==> config.mk <==
export PLATFORM = asap7
export DESIGN_NAME = dice_race_game_controller
export DESIGN_NICKNAME = d
export VERILOG_FILES = /design/src/rtl/dice_race_game_controller.sv
export SDC_FILE = /design/constraint.sdc
export NUM_CORES = 1
export LEC_CHECK = 0
export ABC_CLOCK_PERIOD_IN_PS = 1050
export BUFFER_PORTS_ARGS = -buffer_cell BUFx2_ASAP7_75t_R
export CAP_MARGIN = 20
export CORE_UTILIZATION = 63
export CORNER = TC
export CTS_BUF_LIST = BUFx8_ASAP7_75t_R
export DETAILED_ROUTE_END_ITERATION = 10
export GPL_ROUTABILITY_DRIVEN = 0
export PLACE_DENSITY = 0.88
export REMOVE_ABC_BUFFERS = 1
export SLEW_MARGIN = 20
export SYNTH_ARGS = -nofsm -noshare
export SYNTH_HDL_FRONTEND = slang
export SYNTH_SLANG_ARGS = --single-unit
==> constraint.sdc <==
# times in ps, capacitances in fF
create_clock -name clk -period 1050 [get_ports clk]
set_input_delay 0 -clock clk [delete_from_list [all_inputs] [get_ports clk]]
set_output_delay 0 -clock clk [all_outputs]
set_load 2 [all_outputs]
==> src/rtl/dice_race_game_controller.sv <==
// Dice race game-flow sequencer: runs intro menu -> play -> win, owns player
// positions, the active turn and winner state, and paces each move on the
// renderer's turn_done handshake, with a timeout fallback.
module dice_race_game_controller #(
  parameter int unsigned NUM_TILES    = 16,
  parameter int unsigned ANIM_TIMEOUT = 100_000_000
) (
  input  logic       clk,
  input  logic       reset,
  input  logic       btn_up,
  input  logic       btn_down,
  input  logic       btn_select,
  input  logic       dice_valid,
  input  logic [2:0] dice_value,
  input  logic       turn_done,
  output logic       is_intro_state,
  output logic       menu_select,
  output logic [3:0] p1_pos,
  output logic [3:0] p2_pos,
  output logic       pos_valid,
  output logic       turn,
  output logic       winner_valid,
  output logic       winner
);

  localparam int unsigned CntW = (ANIM_TIMEOUT > 1) ? $clog2(ANIM_TIMEOUT) : 1;
  localparam logic [CntW-1:0] CntLast = CntW'(ANIM_TIMEOUT - 1);
  localparam logic [3:0] Goal = 4'(NUM_TILES - 1);

  typedef enum logic [2:0] {
    StIntro,
    StWaitDice,
    StWaitAnim,
    StWin,
    StHalt
  } state_e;

  state_e          state_q;
  logic [CntW-1:0] cnt_q;

  logic [3:0] active_pos;
  logic [4:0] pos_sum;
  logic [3:0] moved_pos;
  logic       dice_ok;
  logic       anim_done;

  // Move arithmetic for the active player and the turn-completion condition.
  always_comb begin
    active_pos = turn ? p2_pos : p1_pos;
    pos_sum    = {1'b0, active_pos} + {2'b00, dice_value};
    moved_pos  = (pos_sum > {1'b0, Goal}) ? Goal : pos_sum[3:0];
    dice_ok    = dice_valid && (dice_value != 3'd0) && (dice_value != 3'd7);
    // pos_valid is high only in the first WAIT_ANIM cycle, so a turn_done
    // arriving then belongs to the previous move and is dropped.
    anim_done  = (turn_done && !pos_valid) || (cnt_q == CntLast);
  end

  // Game FSM with all outputs registered.
  always_ff @(posedge clk or posedge reset) begin
    if (reset) begin
      state_q        <= StIntro;
      cnt_q          <= '0;
      is_intro_state <= 1'b1;
      menu_select    <= 1'b0;
      p1_pos         <= 4'd0;
      p2_pos         <= 4'd0;
      pos_valid      <= 1'b0;
      turn           <= 1'b0;
      winner_valid   <= 1'b0;
      winner         <= 1'b0;
    end else begin
      pos_valid <= 1'b0;
      unique case (state_q)
        StIntro: begin
          if (btn_up && !btn_down) begin
            menu_select <= 1'b0;
          end else if (btn_down && !btn_up) begin
            menu_select <= 1'b1;
          end
          if (btn_select) begin
            is_intro_state <= 1'b0;
            if (!menu_select) begin
              p1_pos  <= 4'd0;
              p2_pos  <= 4'd0;
              turn    <= 1'b0;
              state_q <= StWaitDice;
            end else begin
              state_q <= StHalt;
            end
          end
        end
        StWaitDice: begin
          if (dice_ok) begin
            if (turn) begin
              p2_pos <= moved_pos;
            end else begin
              p1_pos <= moved_pos;
            end
            pos_valid <= 1'b1;
            cnt_q     <= '0;
            state_q   <= StWaitAnim;
          end
        end
        StWaitAnim: begin
          if (anim_done) begin
            if (active_pos == Goal) begin
              winner_valid <= 1'b1;
              winner       <= turn;
              state_q      <= StWin;
            end else begin
              turn    <= ~turn;
              state_q <= StWaitDice;
            end
          end else begin
            cnt_q <= cnt_q + CntW'(1);
          end
        end
        StWin: begin
          if (btn_select) begin
            winner_valid   <= 1'b0;
            p1_pos         <= 4'd0;
            p2_pos         <= 4'd0;
            turn           <= 1'b0;
            menu_select    <= 1'b0;
            is_intro_state <= 1'b1;
            state_q        <= StIntro;
          end
        end
        StHalt: begin
          // Terminal until reset.
        end
        default: begin
          state_q <= StIntro;
        end
      endcase
    end
  end

endmodule

==> results of run 1 <==
-- through the flow --
| step | std cells | area (sq um) |
|---|---|---|
| after global routing | 436 | 47.0 |
| after floorplan | 340 | 41.9 |
| after CTS | 436 | 47.0 |
| final | 436 | 47.0 |
| after global placement | 422 | 45.3 |
| after detailed placement | 424 | 45.6 |
-- Yosys cell counts (3+ instances only) --
cell          n
OR4x1         8
OR2x2        12
NOR2x1       10
AOI21x1      11
AND5x1        3
OA211x2       6
OR3x1        15
OAI22x1       6
OA21x2       14
INVx1        46
OAI21x1      16
DFFASRHQNx1  44
AO21x1       37
XNOR2x2       3
AND4x1        7
AND3x1       12
AO32x1        3
AND2x2        6
NAND2x1      17
NOR3x1        3
BUFx2        13
OR4x2         3
-- final timing paths --
kind,endpoint,slack (ps),cells past startpoint
setup / recovery,state_q[0]$_DFFE_PP0P_,647,6
hold / removal,menu_select$_DFFE_PP0P_,4,4
setup reg to reg,state_q[0]$_DFFE_PP0P_,647,6
hold reg to reg,p1_pos[3]$_DFFE_PP0P_,62,1
max in group asynchronous,is_intro_state$_DFFE_PP1P_,973,4
min in group asynchronous,p1_pos[3]$_DFFE_PP0P_,12,4
-- state kept, by name, summed over array words and instances, names as in the netlist, 3 cells and up --
signal / count
cnt_q: 27
p1_pos: 4
p2_pos: 4
state_q: 3
-- cells by family after synthesis --
group,count (synthesis)
other,1
DFF,44
xor gates and xnor gates,3
adders and majority gates,3
and+or+nand+nor,101
AOI/OAI and AO/OA,99
buffers and inverters,63
-- placed cells by master (no fill, tap or decap), types with 3 or more instances in the layout --
master	n
AND4x1	7
TIEHIx1	44
AND3x1	12
DFFASRHQNx1	44
XNOR2x2	3
AO32x1	3
OA211x2	6
OR3x1	15
AND2x2	6
OAI21x1	16
OR4x2	3
BUFx2	27
OR2x2	12
AND5x1	3
OAI22x1	6
OA21x2	14
AO21x1	37
NOR3x1	3
INVx1	48
NAND2x1	17
AOI21x1	11
BUFx8	6
OR4x1	8
NOR2x1	10
-- cell type report --
class	count	area, sq um
clock buffers	6	1.05
clock inverters	2	0.0875
fillers	323	16.0
inverters	46	2.01
multi-input cells	206	21.3
flip-flops and latches	44	16.7
well taps	58	1.69
tie cells	44	1.92
repair buffers	30	2.35
-- power groups by stage --
| stage | registers (mW) | clock network (mW) | logic [mW] |
|---|---|---|---|
| floorplan | 0.0687 | 0 | 0.102 |
| global placement | 0.0709 | 0 | 0.116 |
| detailed placement | 0.0715 | 0 | 0.120 |
| CTS | 0.0706 | 0.0359 | 0.121 |
| global route | 0.0718 | 0.0374 | 0.126 |
| finish | 0.0709 | 0.0356 | 0.121 |
-- worst min-delay path: stages --
cell and delay, ps:
BUFx2 13, INVx1 7, MAJx2 26, AO21x1 20
-- metal layers --
metal  vias up  part of all wire (%)  wire length [um]
M2        1669                    35               259
M3         185                    54               403
M6           0                     0                 0
M1        1166                     -                 -
M4          11                   9.9                74
M5           0                   1.6                12
M7           -                     0                 0
-- timing repair --
item | CTS | global route
endpoints found under the hold margin | 45 | 0
endpoints found under the setup margin | 0 | 0
resized for setup | 0 | 0
hold buffers | 4 | 0
==> impl_metrics.toml, run 1 <==
[cells_and_area]
syn2layout_area_growth_pct = 13.5
final_layout_size_suffix_gt1_share_pct = 22.2
nets = 388
fin_util_pct = 74.7
antenna_cells = 0

[synthesis]
yosysTopAreaCell = "DFFASRHQNx1"
yosysWarnings = 1
synthSimpleGateAreaFrac_pct = 23.4
synthAdderAreaFrac_pct = 1.13
synth_top_cell_area_share_pct = 40.3
ys_seq_elements = 44
synth_area_leaders = "DFFASRHQNx1, AO21x1, INVx1, OAI21x1, NAND2x1"
synthXorXnorAreaFrac_pct = 1.16
postSynthCellCount = 314
ys_seq_area_share_pct = 40.3
syn-mean-instance-area_sq_um = 0.132
synth_comb_area_leader = "compound AO/OA/AOI/OAI gates"
syn_area_sq_um = 41.4
async_reset_ff_share_pct = 100
yosysUniqueCellTypes = 35
synth_compound_area_share_pct = 25.7
synth_flop_cell = "DFFASRHQNx1"

[worst_hold_path]
hp-class = "in -> reg"
worst_hold_startpoint = "btn_up"

[floorplanning]
coreArea_sq_um = 63.0
die_h_um = 10.1
die_area_sq_um = 102
die_w_um = 10.1
floorplan.rows = 29
start_util_pct = 65.8
ios = 24

[run_status]
outcome = "finished clean"

[global_route]
top_usage_layer = "M3"
m4_usage_pct = 2.55
grt_pass1_wl_um = 1250
gr-usage-m2_pct = 20.1
grt-ovfl-total = 0
grt_pass1_vias = 2743
grt_max_degree = 45
track_usage_pct = 9.42
grt_use_m3_pct = 20.6

[route]
route.detailed.drc = 0
via_per_inst = 6.95
routed_wl_um = 750
wl_per_cell_um = 1.72
drt_iter0_drc = 54
route.vias.total = 3031
dr.pass1.iters = 4
ant_nets = 0

[clocking]
cts_setup_buffers = 0
cts_tree = "built"
insertion_delay_ps = 48
cts-htree-levels = 2
cts_made_buffers = 5
cts.path.max_buffers = 2
cts_root_buf = "BUFx8"
path_clk_slew_ps = 16
cts.sinks = 44

[worst_setup_path]
cp_common_cell = "NAND2x1"
cp_data_arrival_time_ps = 435
timing.critical_path.slowest_stage_cell = "NAND2x1"
max_stage_delay_ps = 96
cp-end-kind = "flip-flop"
r2r-start = "state_q[0]$_DFFE_PP0P_"
crit_required_ps = 1082
crit_family = "simple AND/OR/NAND/NOR gates"
crit_chain = "NAND2x1 -> NOR2x1 -> AND2x2 -> NAND2x1 -> AND4x1 -> AO21x1"
worstSetupPathType = "reg -> reg"
startpoint = "state_q[0]$_DFFE_PP0P_"
path_max_fanout = 21
cp_num_buf_inv = 0
cp-start-kind = "flip-flop"

[sta]
slew-limit-headroom_pct = 35.0
worst_hold_slack_ps = 4.25
fin_crit_sh_pct = 38.4
fin_crit_ps = 403
worst_pin_slew_ps = 208
final-hold-violation-count = 0
fin_ws_ps = 647
setup_viol = 0
setup_tns_ps = 0
fmax_ghz = 2.48
fin_skew_ps = 2.59
grt_setup_unrepaired = "false"
finalMaxSlewViolations = 0

[power]
clockPowerShare_pct = 15.6
intPower_uw = 126
peakVddDrop_v = 0.00110
p_switching_uw = 102
total_power_uw = 228
powerDensity_nw_per_um2 = 4850
leakagePower_nw = 32.4
p_sw_share_pct = 44.7
power_frac_seq_pct = 31.1
combPwrFrac_pct = 53.3

[place]
port_buffers = 23
dp_slack_ps = 647
hpwl_um = 546

[job]
maxCapViolCount = 0
Power figures use the tool's default switching activity.
==> run 2, diff against run 1 <==
--- a/config.mk
+++ b/config.mk
@@ -5,15 +5,15 @@
 export SDC_FILE = /design/constraint.sdc
 export NUM_CORES = 1
 export LEC_CHECK = 0
-export ABC_CLOCK_PERIOD_IN_PS = 1050
+export ABC_CLOCK_PERIOD_IN_PS = 410
 export BUFFER_PORTS_ARGS = -buffer_cell BUFx2_ASAP7_75t_R
 export CAP_MARGIN = 20
-export CORE_UTILIZATION = 63
+export CORE_UTILIZATION = 62
 export CORNER = TC
 export CTS_BUF_LIST = BUFx8_ASAP7_75t_R
 export DETAILED_ROUTE_END_ITERATION = 10
 export GPL_ROUTABILITY_DRIVEN = 0
-export PLACE_DENSITY = 0.88
+export PLACE_DENSITY = 0.87
 export REMOVE_ABC_BUFFERS = 1
 export SLEW_MARGIN = 20
 export SYNTH_ARGS = -nofsm -noshare
==> constraint.sdc (replaced) <==
# times in ps, capacitances in fF
create_clock -name clk -period 410 [get_ports clk]
set_input_delay 0 -clock clk [delete_from_list [all_inputs] [get_ports clk]]
set_output_delay 0 -clock clk [all_outputs]
set_load 2 [all_outputs]
==> run 2 against run 1 <==
Critical path type unchanged. Non-clock buffer count is 6 higher. Total power grew to 2.6 times the previous value. Global-route usage is 0.063 points lower. Largest power group unchanged. Flip-flop and latch count stayed put.
==> impl_metrics.toml, run 2 (synthesized netlist as in run 1, its figures left out) <==
[run_status]
outcome = "finished clean"

[sta]
setup_viol = 0
grt_setup_unrepaired = "false"
slew-limit-headroom_pct = 38.3
final-hold-violation-count = 0
setup_tns_ps = 0
fin_crit_sh_pct = 87.4
worst_hold_slack_ps = 2.98
finalMaxSlewViolations = 0
fin_crit_ps = 358
fin_skew_ps = 2.57
worst_pin_slew_ps = 198
fmax_ghz = 2.79
fin_ws_ps = 51.8

[global_route]
track_usage_pct = 9.35
grt_pass1_vias = 2804
grt_pass1_wl_um = 1260
grt-ovfl-total = 0
grt_max_degree = 45

[cells_and_area]
largest_reg_flops = 27
nets = 394
final_layout_size_suffix_gt1_share_pct = 24.2
regMostFlops = "cnt_q"
mostFrequentLayoutCell = "INVx1"
mostFrequentLayoutCells = "INVx1, DFFASRHQNx1, TIEHIx1, AO21x1, BUFx2"
top_regs = "cnt_q x27, p1_pos x4, p2_pos x4"
layoutNonFillerInstCount = 442
antenna_cells = 0
syn2layout_area_growth_pct = 14.6
fin_util_pct = 74.9

[worst_setup_path]
crit_chain = "AND3x1 -> NAND2x1 -> INVx1 -> AOI21x1 -> BUFx3 -> AO21x1 -> AO21x1"
cp_data_arrival_time_ps = 389
crit_required_ps = 441
timing.critical_path.slowest_stage_cell = "DFFASRHQNx1"
rr_worst_depth = 7
max_stage_delay_ps = 92
worstSetupPathType = "reg -> reg"
cp-start-kind = "flip-flop"
cp_common_cell = "AO21x1"
path_max_fanout = 17
cp-end-kind = "flip-flop"

[route]
wl_per_cell_um = 1.70
drt_iter0_drc = 43
routed_wl_um = 750
ant_nets = 0
route.vias.total = 3099
via_per_inst = 7.01
route.detailed.drc = 0
dr.pass1.iters = 4

[place]
hpwl_um = 542
port_buffers = 23
dp.cells = 430
dp_slack_ps = 56.3

[power]
p_switching_uw = 265
p_sw_share_pct = 44.7
leakagePower_nw = 33.2
peakVddDrop_v = 0.00283
combPwrFrac_pct = 55.2
power_frac_seq_pct = 28.9
clockPowerShare_pct = 15.9
intPower_uw = 328
powerDensity_nw_per_um2 = 12500

[floorplanning]
start_util_pct = 65.3
ios = 24
coreArea_sq_um = 63.4
floorplan.rows = 29
die_area_sq_um = 104
die_h_um = 10.2
die_w_um = 10.2

[clocking]
cts_root_buf = "BUFx8"
cts_made_buffers = 5
cts_tree = "built"
cts_hold_buf = 4
cts-htree-levels = 2
insertion_delay_ps = 49
cts_setup_buffers = 0
post_cts_resize_count = 0
path_clk_slew_ps = 17
cts.path.max_buffers = 2
cts.sinks = 44

[worst_hold_path]
worstHoldPathCells = 4
hp-class = "in -> reg"

[job]
maxCapViolCount = 0
-- run 2: power groups by stage --
| stage | registers, mW | clock network, mW | logic [mW] |
|---|---|---|---|
| after floorplan | 0.176 | 0 | 0.260 |
| after global placement | 0.172 | 0 | 0.319 |
| after detailed placement | 0.173 | 0 | 0.323 |
| after CTS | 0.171 | 0.0947 | 0.325 |
| after global routing | 0.173 | 0.0988 | 0.341 |
| final | 0.171 | 0.0943 | 0.327 |
-- run 2: routing by layer --
metal / part of all wire [%] / vias to the layer above / routed length [um] / track usage, %
M1: - / 1178 / - / -
M2: 35 / 1715 / 259 / 20.7
M3: 53 / 192 / 398 / 19.9
M4: 10 / 14 / 78 / 2.34
M5: 1.7 / 0 / 13 / 2.43
M6: 0 / 0 / 0 / 0
M7: 0 / - / 0 / 0
-- run 2: worst paths after layout --
path | to | slack [ps] | from
hold / removal | menu_select$_DFFE_PP0P_ | 3 | btn_up
min in group asynchronous | menu_select$_DFFE_PP0P_ | 7 | reset
hold reg to reg | cnt_q[13]$_DFFE_PP0P_ | 63 | cnt_q[13]$_DFFE_PP0P_
max in group asynchronous | is_intro_state$_DFFE_PP1P_ | 327 | reset
setup / recovery | cnt_q[20]$_DFFE_PP0P_ | 52 | state_q[2]$_DFFE_PP0P_
setup reg to reg | cnt_q[20]$_DFFE_PP0P_ | 52 | state_q[2]$_DFFE_PP0P_
-- run 2: area by class of cell --
class,count,area (sq um)
multi-input combinational,206,21.3
sequential,44,16.7
fill,342,15.9
timing repair buffer,36,2.76
inverter,46,2.03
tie,44,1.92
tap,58,1.69
clock buffer,6,1.05
clock inverter,2,0.117
-- run 2: critical path: cells and delay by family, from the launching register on --
family / cells / cell delay, ps
simple gates: 2 / 88
buf+inv: 2 / 70
compound gates: 3 / 82
flops: 1 / 92
-- run 2: metrics by stage --
stage / instance area, sq um / power, mW
2_1_floorplan: 41.9 / 0.436
3_3_place_gp: 46.0 / 0.491
3_5_place_dp: 46.0 / 0.496
4_1_cts: 47.5 / 0.590
5_1_grt: 47.5 / 0.613
6_report: 47.5 / 0.593
